$ cat src/rtl/clkdiv_pkg.sv
// Shared definitions for the multi-channel clock divider.
//   DIV_MIN   smallest legal full-period divisor
//   half_hi   length of the high phase for a period of N cycles (ceil(N/2))
//   ch_idx_w  width of a channel index for n channels (never below 1)
package clkdiv_pkg;

    localparam int DIV_MIN = 2;

    // Computed at 32 bits so that N+1 cannot wrap for any DIV_SIZE below 32.
    function automatic logic [31:0] half_hi(input logic [31:0] n);
        return (n + 32'd1) >> 1;
    endfunction

    function automatic int ch_idx_w(input int n);
        return (n > 1) ? $clog2(n) : 1;
    endfunction

endpackage

$ cat src/rtl/clock_divider_channel.sv
// One programmable divider channel.
//   clock_in   system clock (rising edge)
//   reset_n    asynchronous active-low reset
//   en         run enable; while low the counter is held at phase 0
//   resync     restart at phase 0 and apply any pending divisor
//   wr         validated divisor write for this channel
//   wr_div     divisor carried by the write (already checked >= 2)
//   clock_out  registered divided clock, high for ceil(N/2) of every N cycles
//   tick       registered one-cycle strobe in the first cycle of each period
module clock_divider_channel
    import clkdiv_pkg::*;
#(
    parameter int DIV_SIZE    = 16,
    parameter int DEFAULT_DIV = 48000
) (
    input  logic                clock_in,
    input  logic                reset_n,
    input  logic                en,
    input  logic                resync,
    input  logic                wr,
    input  logic [DIV_SIZE-1:0] wr_div,
    output logic                clock_out,
    output logic                tick
);

    logic [DIV_SIZE-1:0] r_cnt;
    logic [DIV_SIZE-1:0] r_div_act;
    logic [DIV_SIZE-1:0] r_div_pend;
    logic                r_pend;
    logic                r_clk;
    logic                r_tick;

    logic [DIV_SIZE-1:0] w_half;
    logic                w_wrap;
    logic                w_restart;

    assign w_half    = DIV_SIZE'(half_hi(32'(r_div_act)));
    // div_act is never below 2, so div_act-1 cannot underflow.
    assign w_wrap    = en & (r_cnt == r_div_act - 1'b1);
    // Any of these puts the counter back to phase 0 on this edge; they are
    // also the only points where a new divisor may take effect.
    assign w_restart = resync | ~en | w_wrap;

    always_ff @(posedge clock_in or negedge reset_n) begin
        if (!reset_n) begin
            r_cnt      <= '0;
            r_div_act  <= DIV_SIZE'(DEFAULT_DIV);
            r_div_pend <= '0;
            r_pend     <= 1'b0;
            r_clk      <= 1'b0;
            r_tick     <= 1'b0;
        end else begin
            // Outputs reflect the phase held before this edge.
            r_clk  <= en & (r_cnt < w_half);
            r_tick <= en & (r_cnt == '0);

            r_cnt <= w_restart ? '0 : r_cnt + 1'b1;

            if (wr && w_restart) begin
                // Boundary write: takes over directly and drops any older pending value.
                r_div_act <= wr_div;
                r_pend    <= 1'b0;
            end else if (wr) begin
                // Mid-period write: parked until the next boundary, last one wins.
                r_div_pend <= wr_div;
                r_pend     <= 1'b1;
            end else if ((resync || w_wrap) && r_pend) begin
                r_div_act <= r_div_pend;
                r_pend    <= 1'b0;
            end
        end
    end

    assign clock_out = r_clk;
    assign tick      = r_tick;

endmodule

$ cat src/rtl/multi_clock_divider.sv
// NUM_CH independent programmable clock dividers on one system clock.
//   clock_in   system clock (rising edge)
//   reset_n    asynchronous active-low reset
//   ch_en      per-channel run enable
//   resync     one-cycle pulse restarting every channel at phase 0
//   cfg_valid  divisor write strobe
//   cfg_ch     target channel of the write
//   cfg_div    new full-period divisor
//   cfg_err    one-cycle pulse when a write is rejected (divisor < 2 or bad channel)
//   clock_out  divided clock per channel
//   tick       period-start strobe per channel
module multi_clock_divider
    import clkdiv_pkg::*;
#(
    parameter int NUM_CH      = 4,
    parameter int DIV_SIZE    = 16,
    parameter int DEFAULT_DIV = 48000,
    localparam int CH_W       = ch_idx_w(NUM_CH)
) (
    input  logic                clock_in,
    input  logic                reset_n,
    input  logic [NUM_CH-1:0]   ch_en,
    input  logic                resync,
    input  logic                cfg_valid,
    input  logic [CH_W-1:0]     cfg_ch,
    input  logic [DIV_SIZE-1:0] cfg_div,
    output logic                cfg_err,
    output logic [NUM_CH-1:0]   clock_out,
    output logic [NUM_CH-1:0]   tick
);

    logic              w_ok;
    logic [NUM_CH-1:0] w_wr;
    logic              r_cfg_err;

    // cfg_ch can encode more values than there are channels when NUM_CH is
    // not a power of two; those writes are rejected rather than aliased.
    assign w_ok = cfg_valid
                & (cfg_div >= DIV_SIZE'(DIV_MIN))
                & (32'(cfg_ch) < 32'(NUM_CH));

    always_ff @(posedge clock_in or negedge reset_n) begin
        if (!reset_n) begin
            r_cfg_err <= 1'b0;
        end else begin
            r_cfg_err <= cfg_valid & ~w_ok;
        end
    end

    assign cfg_err = r_cfg_err;

    for (genvar i = 0; i < NUM_CH; i++) begin : g_ch
        assign w_wr[i] = w_ok & (cfg_ch == CH_W'(i));

        clock_divider_channel #(
            .DIV_SIZE    (DIV_SIZE),
            .DEFAULT_DIV (DEFAULT_DIV)
        ) u_ch (
            .clock_in  (clock_in),
            .reset_n   (reset_n),
            .en        (ch_en[i]),
            .resync    (resync),
            .wr        (w_wr[i]),
            .wr_div    (cfg_div),
            .clock_out (clock_out[i]),
            .tick      (tick[i])
        );
    end

endmodule

$ cat config.mk
export PLATFORM = ihp-sg13g2
export DESIGN_NAME = multi_clock_divider
export DESIGN_NICKNAME = d
export VERILOG_FILES = /design/src/rtl/clkdiv_pkg.sv /design/src/rtl/clock_divider_channel.sv /design/src/rtl/multi_clock_divider.sv
export SDC_FILE = /design/constraint.sdc
export NUM_CORES = 1
export LEC_CHECK = 0
export BUFFER_PORTS_ARGS = -buffer_cell sg13g2_buf_2
export CAP_MARGIN = 10
export CELL_PAD_IN_SITES_DETAIL_PLACEMENT = 0
export CELL_PAD_IN_SITES_GLOBAL_PLACEMENT = 1
export CORE_MARGIN = 35
export CORE_UTILIZATION = 51
export CTS_CLUSTER_DIAMETER = 150
export CTS_CLUSTER_SIZE = 5
export DETAILED_ROUTE_END_ITERATION = 10
export PLACE_DENSITY_LB_ADDON = 0.1
export SYNTH_ARGS = -nofsm -noshare
export SYNTH_HDL_FRONTEND = slang
export SYNTH_SLANG_ARGS = --single-unit
$ cat constraint.sdc
create_clock -name clock_in -period 2.99 [get_ports clock_in]
set_input_delay 0.598 -clock clock_in [delete_from_list [all_inputs] [get_ports clock_in]]
set_output_delay 0.598 -clock clock_in [all_outputs]
set_load 0.05 [all_outputs]
$ cat ihp-sg13g2_excerpts/config.mk
# Some lines of ihp-sg13g2/config.mk
# A value set with ?= is a default, which the design's own settings replace.
export DONT_USE_CELLS += \
sg13g2_lgcp_1 \
sg13g2_sighold \
sg13g2_slgcp_1 \
sg13g2_dfrbp_2
export IO_PLACER_V ?= Metal2
export IO_PLACER_H ?= Metal3
export MIN_ROUTING_LAYER    ?= Metal2
export MAX_ROUTING_LAYER    ?= Metal5
$ cat ihp-sg13g2_excerpts/tech.lef
# Some lines of ihp-sg13g2/lef/sg13g2_tech.lef
LAYER Metal2
  TYPE ROUTING ;
  DIRECTION VERTICAL ;
  PITCH 0.48 ;
  WIDTH 0.20 ;
END Metal2
LAYER Metal3
  TYPE ROUTING ;
  DIRECTION HORIZONTAL ;
  PITCH 0.42 ;
  WIDTH 0.20 ;
END Metal3
LAYER Metal4
  TYPE ROUTING ;
  DIRECTION VERTICAL ;
  PITCH 0.48 ;
  WIDTH 0.20 ;
END Metal4
LAYER Metal5
  TYPE ROUTING ;
  DIRECTION HORIZONTAL ;
  PITCH 0.42 ;
  WIDTH 0.20 ;
END Metal5
# Some lines of ihp-sg13g2/lef/sg13g2_stdcell.lef
SITE CoreSite
  CLASS CORE ;
  SIZE 0.48 BY 3.78 ;
END CoreSite
$ cat ihp-sg13g2_excerpts/setRC.tcl
# Some lines of ihp-sg13g2/setRC.tcl
# Resistance in kohm and capacitance in pF, per um of wire. Final timing uses extracted values instead.
set_layer_rc -layer Metal2 -resistance 2.53519E-03 -capacitance 1.69121E-04
set_layer_rc -layer Metal3 -resistance 1.54329E-03 -capacitance 1.82832E-04
set_layer_rc -layer Metal4 -resistance 6.31424E-04 -capacitance 1.66454E-04
set_layer_rc -layer Metal5 -resistance 6.84051E-04 -capacitance 8.57431E-05
set_wire_rc -signal -resistance 2.07259E-03 -capacitance 1.73072E-04
set_wire_rc -clock -resistance 2.48603E-03 -capacitance 1.44812E-04
$ cat ihp-sg13g2_excerpts/cells.lib
/* Parts of the Liberty data used for synthesis and timing (excerpt, values as in the source). It
   holds, for a selection of cell families, the type with the most total area after synthesis. Some
   cells of the worst setup path after synthesis are included. Delay tables are given for some arcs
   of that path, cut to the rows and columns near its slews and loads. Of an arc's conditions, only
   those that set its delay on the path are kept. Further tables are examples, with their first few
   index points only. Other cells, attributes and tables are omitted. */
/* ihp-sg13g2/lib/sg13g2_stdcell_typ_1p20V_25C.lib */
library (sg13g2_stdcell_typ_1p20V_25C) {
  delay_model : table_lookup;
  capacitive_load_unit (1,pf);
  leakage_power_unit : "1pW";
  time_unit : "1ns";
  voltage_unit : "1V";
  input_threshold_pct_fall : 50;
  input_threshold_pct_rise : 50;
  nom_temperature : 25;
  nom_voltage : 1.2;
  output_threshold_pct_fall : 50;
  output_threshold_pct_rise : 50;
  slew_lower_threshold_pct_fall : 20;
  slew_lower_threshold_pct_rise : 20;
  slew_upper_threshold_pct_fall : 80;
  slew_upper_threshold_pct_rise : 80;
  operating_conditions (sg13g2_stdcell_typ_1p20V_25C) {
    process : 1;
    temperature : 25;
    voltage : 1.2;
  }
  lu_table_template (TIMING_DELAY_7x7ds1) {
    variable_1 : input_net_transition;
    variable_2 : total_output_net_capacitance;
  }
  power_lut_template (passive_POWER_7x1ds1) {
    variable_1 : input_transition_time;
  }
  cell (sg13g2_a21o_1) {
    area : 12.7008;
    pin (X) {
      direction : "output";
      function : "((A1*A2)+B1)";
      timing () {
        related_pin : "A2";
        timing_sense : positive_unate;
        timing_type : combinational;
        when : "!B1";
        cell_fall (TIMING_DELAY_7x7ds1) {
          index_1 ("0.0186, 0.0966, 0.174");
          index_2 ("0.001, 0.0234, 0.039");
          values ( \
            "0.100553, 0.165033, 0.201213", \
            "0.131804, 0.196942, 0.23306", \
            "0.153553, 0.220067, 0.256482" \
          );
        }
      }
    }
    pin (A1) {
      direction : "input";
      capacitance : 0.00271758;
      rise_capacitance : 0.00270998;
      fall_capacitance : 0.00272519;
    }
    pin (A2) {
      direction : "input";
      capacitance : 0.00280734;
      rise_capacitance : 0.00285139;
      fall_capacitance : 0.00276328;
    }
    pin (B1) {
      direction : "input";
      capacitance : 0.00263163;
      rise_capacitance : 0.00269596;
      fall_capacitance : 0.00256731;
    }
  }
  cell (sg13g2_buf_2) {
    area : 9.072;
    pin (X) {
      direction : "output";
      function : "A";
      timing () {
        related_pin : "A";
        timing_sense : positive_unate;
        timing_type : combinational;
        cell_fall (TIMING_DELAY_7x7ds1) {
          index_1 ("0.0186, 0.0966");
          index_2 ("0.001, 0.0468");
          values ( \
            "0.0610477, 0.122568", \
            "0.0973287, 0.160149" \
          );
        }
      }
    }
    pin (A) {
      direction : "input";
      capacitance : 0.00261926;
      rise_capacitance : 0.002663;
      fall_capacitance : 0.00257552;
    }
  }
  cell (sg13g2_dfrbpq_1) {
    area : 48.9888;
    cell_leakage_power : 510.516;
    pin (Q) {
      direction : "output";
      function : "IQ";
      timing () {
        related_pin : "CLK";
        timing_sense : non_unate;
        timing_type : rising_edge;
        cell_fall (TIMING_DELAY_7x7ds1) {
          index_1 ("0.0186, 0.0966");
          index_2 ("0.001, 0.0234");
          values ( \
            "0.154285, 0.209118", \
            "0.191894, 0.246853" \
          );
        }
      }
    }
    pin (CLK) {
      direction : "input";
      capacitance : 0.00276968;
      rise_capacitance : 0.00296935;
      fall_capacitance : 0.00253673;
      internal_power () {
        rise_power (passive_POWER_7x1ds1) {
          index_1 ("0.0186, 0.0966");
          values ( \
            "0.0110468, 0.0106605" \
          );
        }
      }
    }
    pin (D) {
      direction : "input";
      capacitance : 0.00141962;
      rise_capacitance : 0.00140953;
      fall_capacitance : 0.00142972;
    }
    pin (RESET_B) {
      direction : "input";
      capacitance : 0.00508666;
      rise_capacitance : 0.00509659;
      fall_capacitance : 0.00507838;
    }
    ff (IQ,IQN) {
      clear : "RESET_B'";
      clocked_on : "CLK";
      next_state : "D";
    }
  }
  cell (sg13g2_mux2_1) {
    area : 18.144;
    cell_leakage_power : 246.339;
    pin (X) {
      direction : "output";
      function : "(!S*A0)+(S*A1)";
      timing () {
        related_pin : "A1";
        timing_sense : positive_unate;
        timing_type : combinational;
        cell_fall (TIMING_DELAY_7x7ds1) {
          index_1 ("0.0186, 0.0966");
          index_2 ("0.001, 0.0234, 0.039");
          values ( \
            "0.0969935, 0.171768, 0.209285", \
            "0.128675, 0.204437, 0.242149" \
          );
        }
      }
    }
    pin (A0) {
      direction : "input";
      capacitance : 0.00278055;
      rise_capacitance : 0.00282301;
      fall_capacitance : 0.00273808;
    }
    pin (A1) {
      direction : "input";
      capacitance : 0.00288461;
      rise_capacitance : 0.0029269;
      fall_capacitance : 0.00284232;
    }
    pin (S) {
      direction : "input";
      capacitance : 0.00505031;
      rise_capacitance : 0.00509659;
      fall_capacitance : 0.00500403;
    }
  }
  cell (sg13g2_nor4_2) {
    area : 21.7728;
    pin (Y) {
      direction : "output";
      function : "!(A+B+C+D)";
      timing () {
        related_pin : "A";
        timing_sense : negative_unate;
        timing_type : combinational;
        cell_rise (TIMING_DELAY_7x7ds1) {
          index_1 ("0.0186, 0.0966");
          index_2 ("0.001, 0.0468");
          values ( \
            "0.111204, 0.386114", \
            "0.13666, 0.41212" \
          );
        }
      }
    }
    pin (A) {
      direction : "input";
      capacitance : 0.00575888;
      rise_capacitance : 0.00569235;
      fall_capacitance : 0.0058254;
    }
    pin (B) {
      direction : "input";
      capacitance : 0.00571716;
      rise_capacitance : 0.00569981;
      fall_capacitance : 0.0057345;
    }
    pin (C) {
      direction : "input";
      capacitance : 0.00567206;
      rise_capacitance : 0.00570015;
      fall_capacitance : 0.00564397;
    }
    pin (D) {
      direction : "input";
      capacitance : 0.00553397;
      rise_capacitance : 0.00571868;
      fall_capacitance : 0.00534926;
    }
  }
  cell (sg13g2_o21ai_1) {
    area : 9.072;
    cell_leakage_power : 126.64;
    pin (Y) {
      direction : "output";
      function : "!((A1+A2)*B1)";
    }
    pin (A1) {
      direction : "input";
      capacitance : 0.00337155;
      rise_capacitance : 0.00346418;
      fall_capacitance : 0.00327892;
    }
    pin (A2) {
      direction : "input";
      capacitance : 0.0033406;
      rise_capacitance : 0.00352754;
      fall_capacitance : 0.00315366;
    }
    pin (B1) {
      direction : "input";
      capacitance : 0.00320963;
      rise_capacitance : 0.00329962;
      fall_capacitance : 0.00311964;
    }
  }
  cell (sg13g2_or4_1) {
    area : 14.5152;
    pin (X) {
      direction : "output";
      function : "(A+B+C+D)";
      timing () {
        related_pin : "C";
        timing_sense : positive_unate;
        timing_type : combinational;
        cell_fall (TIMING_DELAY_7x7ds1) {
          index_1 ("0.0186, 0.0966");
          index_2 ("0.001, 0.0234");
          values ( \
            "0.166238, 0.252877", \
            "0.191865, 0.279143" \
          );
        }
      }
    }
    pin (A) {
      direction : "input";
      capacitance : 0.00258785;
      rise_capacitance : 0.00260102;
      fall_capacitance : 0.00257468;
    }
    pin (B) {
      direction : "input";
      capacitance : 0.00249715;
      rise_capacitance : 0.00253225;
      fall_capacitance : 0.00246206;
    }
    pin (C) {
      direction : "input";
      capacitance : 0.00246439;
      rise_capacitance : 0.00251537;
      fall_capacitance : 0.00241342;
    }
    pin (D) {
      direction : "input";
      capacitance : 0.00238229;
      rise_capacitance : 0.00248657;
      fall_capacitance : 0.00227801;
    }
  }
}
# Cells and area after synthesis, for the excerpt's cell types
# synth_cell_usage
lib_cell	n	total_area_um2
dfrbpq_1	205	10042.7
mux2_1	153	2776.0
o21ai_1	151	1369.9
buf_2	28	254.0
a21o_1	13	165.1
nor4_2	6	130.6
or4_1	7	101.6
types not in the excerpt (29)	1120	10629.5
total	1683	25469.5

# Slew, load and delay along the worst setup path after synthesis
# No wires, ideal clock.
# synth_launch
path_type	register -> register
launch_clk_at_ns	0.0000
# synth_arcs
lib_cell	arc	edge_in_out	input_slew_ns	fanout	load_pF	cell_delay_ns
dfrbpq_1	CLK -> Q	rise -> fall	0.0000	1	0.0084	0.1635
buf_8	A -> X	fall -> fall	0.0358	8	0.0283	0.0809
nor4_2	A -> Y	fall -> rise	0.0267	5	0.0168	0.2084
nand4_1	C -> Y	rise -> fall	0.2001	3	0.0120	0.2222
nor2_2	A -> Y	fall -> rise	0.1766	4	0.0142	0.1260
nand3b_1	B -> Y	rise -> fall	0.0918	1	0.0036	0.0959
buf_4	A -> X	fall -> fall	0.0640	3	0.0131	0.0927
nor2_1	A -> Y	fall -> rise	0.0267	1	0.0051	0.0685
mux2_1	S -> X	rise -> fall	0.0663	1	0.0024	0.1632
or4_1	C -> X	fall -> fall	0.0343	1	0.0026	0.1775
buf_2	A -> X	fall -> fall	0.0408	3	0.0081	0.0810
a21o_1	A2 -> X	fall -> fall	0.0267	1	0.0026	0.1084
buf_2	A -> X	fall -> fall	0.0264	5	0.0243	0.0960
buf_8	A -> X	fall -> fall	0.0496	10	0.0400	0.0916
mux2_1	S -> X	fall -> fall	0.0314	1	0.0028	0.1186
mux2_1	A1 -> X	fall -> fall	0.0365	1	0.0014	0.1057
# synth_capture
arrival_ns	2.0000
required_time_ns	2.8679
path_slack_ns	0.8679

==> flow_summary.toml <==
[sta]
fmax_ghz = 0.388
slew_viol_final = 0
fin_crit_ns = 2.57
setup_viol = 0
finClkSkew_ns = 0.0170
worst_slew_pin_slew_ns = 0.392
rsz0062_at_grt = "no"
tns_ns = 0
drv_fanout = 0
fin_ws_ns = 0.415
hold_violations = 0
relSlewSlack_pct = 84.4
fin_crit_sh_pct = 86.1

[finish]
layout-drive-gt1-share_pct = 6.38
area_delta_synth_final_pct = 6.15
nets = 1714
antenna_cells = 0
stdcell_count = 1693
fin_util_pct = 55.3

[routing]
wire_per_inst_microns = 27.0
drc_errors = 0
viasPerCell = 6.44
drtIter0Drc = 439
drtAntennaViolNets = 0
firstDrtPassIters = 4
wl_microns = 45700
vias = 10906

[power_and_ir_drop]
pwr-share-seq_pct = 48.3
clockPowerShare_pct = 37.7
power.internal_mw = 7.42
ir_worst_vdd_mv = 6.78
comb_power_share_pct = 14.0
p_per_area_nw_per_um2 = 347
switching_power_mw = 1.96
leakagePower_nw = 1520
p_total_mw = 9.38
switching_share_pct = 20.9

[yosys]
muxShareOfSynthArea_pct = 10.9
yosys.cell_types.count = 36
ys.flop_type = "dfrbpq_1"
syn_inst = 1683
synth_common_cells = "dfrbpq_1, nor2_1, mux2_1, o21ai_1, buf_1"
synth_comb_area_leader = "simple AND/OR/NAND/NOR gates"
synth_area_leaders = "dfrbpq_1, mux2_1, o21ai_1"
synth_most_common_cell = "dfrbpq_1"
synth-compound-area-share_pct = 11.0
synth_seq_cells = 205
synthSimpleGateAreaFrac_pct = 21.3
yosys.area.top_type_share_pct = 39.4
synth-xor-area-share_pct = 7.18
avgSynthCellArea_sq_um = 15.1
syn_area_sq_um = 25500
synth_seq_area_share_pct = 39.4
ys_warn_count = 1
synth_top_area_cell = "dfrbpq_1"
synth_nets = 1709

[global_route]
antenna_found_initial = 0
grt_usage_pct = 6.91
grt_max_degree = 9
grt_overflow = 0
grt_pass1_vias = 11197
grt_pass1_wl_microns = 72100

[critical_path]
critical_path.most_common_cell = "mux2_1"
worstSetupEndpoint = "g_ch[3].u_ch.r_div_act[3]"
cp_num_buf_inv = 1
rr_worst_depth = 11
cp.depth = 11
r2r-end = "g_ch[3].u_ch.r_div_act[3]"
cp_cell_sequence = "nor4_2 -> nand4_1 -> nor2_2 -> nand3b_1 -> mux2_1 -> a22oi_1 -> or4_1 -> nand3_1 -> nand2b_2 -> buf_1 -> mux2_1"
critical_path.startpoint_type = "register"
worstPathMaxFanout = 8
criticalPathCategory = "register to register"
max_stage_delay_ns = 0.31
end_kind = "register"
r2r-start = "g_ch[3].u_ch.r_div_act[1]"
crit_start = "g_ch[3].u_ch.r_div_act[1]"
timing.reg2reg.setup_slack_ns = 0.42
crit_path_top_delay_cell = "nor4_2"
crit_arrival_ns = 2.76
cp.required_ns = 3.18
critical_path.top_delay_family = "simple AND/OR/NAND/NOR gates"

[clocking]
cts_buffer_depth = 3
cts.sinks = 205
cts_tree = "built"
postCtsResizedCells = 0
cts_root_buffer = "buf_8"
htreeDepth = 3
cts_hold_buf = 0
clk_pin_slew_ns = 0.02
clk_latency_ns = 0.32
cts_setup_buffers = 0
cts_made_buffers = 50

[place]
place_ws_ns = 0.401
port_buffers = 34
gp_congestion = 0.466
place_inst = 1636
dpl.hpwl_microns = 35100

[floorplan]
dieArea_sq_um = 86100
n_tap_cell = 0
die_y_microns = 293
io_pins = 35
initial_utilization_pct = 52.1
core_region_area_sq_um = 48900
chipWidth_microns = 293
row_count = 58

[min_path]
min_path_cells = 2
hold_class = "register to register"

[job]
cap_violations = 0

[outcome]
status = "finished clean"
-- power groups by stage --
stage / registers (mW) / logic [mW] / clock network (mW)
2_1_floorplan: 4.35 / 1.27 / 0
3_3_place_gp: 4.55 / 1.28 / 0
3_5_place_dp: 4.55 / 1.30 / 0
4_1_cts: 4.53 / 1.31 / 3.56
5_1_grt: 4.58 / 1.46 / 3.68
6_report: 4.53 / 1.31 / 3.54
-- final cells by class --
type                       count  area, sq um
fill                        2720        21900
sequential                   205        10000
timing repair buffer         173         1320
multi-input combinational   1173        12800
clock buffer                  57         2390
inverter                      85          463
-- cell usage in the layout (no fill, tap or decap), drive strengths merged, types with 27 or more instances in the layout --
master	count
a22oi	27
mux2	153
nand4	32
dfrbpq	205
nor3	51
a21oi	69
and2	41
nand2b	42
o21ai	151
buf	230
nand3	58
xnor2	86
inv	85
xor2	40
nand2	99
nor4	38
nor2	168
nor2b	28
-- state kept, by name, summed over array words and instances (netlist names) --
register              count
cfg_err                   1
g_ch.u_ch.clock_out       4
g_ch.u_ch.r_cnt          64
g_ch.u_ch.r_div_act      64
g_ch.u_ch.r_div_pend     64
g_ch.u_ch.r_pend          4
g_ch.u_ch.tick            4
-- routing by layer --
layer   part of all wire [%]  wire, microns  track usage, %  vias up
Metal1                     -              -               -     5832
Metal2                    53          24300            16.6     4916
Metal3                    44          20200            11.3      158
Metal4                   2.8           1290           0.262        0
Metal5                     0              0               0        -
-- cells by family after synthesis --
family,after synthesis
mux,153
buf+inv,305
simple gates,611
flops,205
compound gates,283
xor+xnor,126
-- worst min-delay path, stage by stage (launching register included) --
cell	delay, ns
dfrbpq_1	0.17
nand2_1	0.04
o21ai_1	0.04
-- worst min-delay path by stage --
stage                                   to  slack (ns)                   startpoint
6_report       g_ch[1].u_ch.r_div_pend[11]        0.28  g_ch[1].u_ch.r_div_pend[11]
4_1_cts        g_ch[1].u_ch.r_div_pend[11]        0.28  g_ch[1].u_ch.r_div_pend[11]
3_3_place_gp         g_ch[0].u_ch.r_cnt[0]        0.27        g_ch[0].u_ch.r_cnt[0]
3_5_place_dp         g_ch[0].u_ch.r_cnt[0]        0.28        g_ch[0].u_ch.r_cnt[0]
2_1_floorplan  g_ch[2].u_ch.r_div_pend[11]        0.26  g_ch[2].u_ch.r_div_pend[11]
5_1_grt         g_ch[1].u_ch.r_div_pend[9]        0.30   g_ch[1].u_ch.r_div_pend[9]
-- metrics by stage --
step | hold WS, ns | cell area (sq um)
finish | 0.279 | 27000
global route | 0.303 | 27000
CTS | 0.284 | 27000
detailed placement | 0.278 | 24600
global placement | 0.267 | 24600
floorplan | 0.263 | 25500
(Power assumes the default switching activity.)
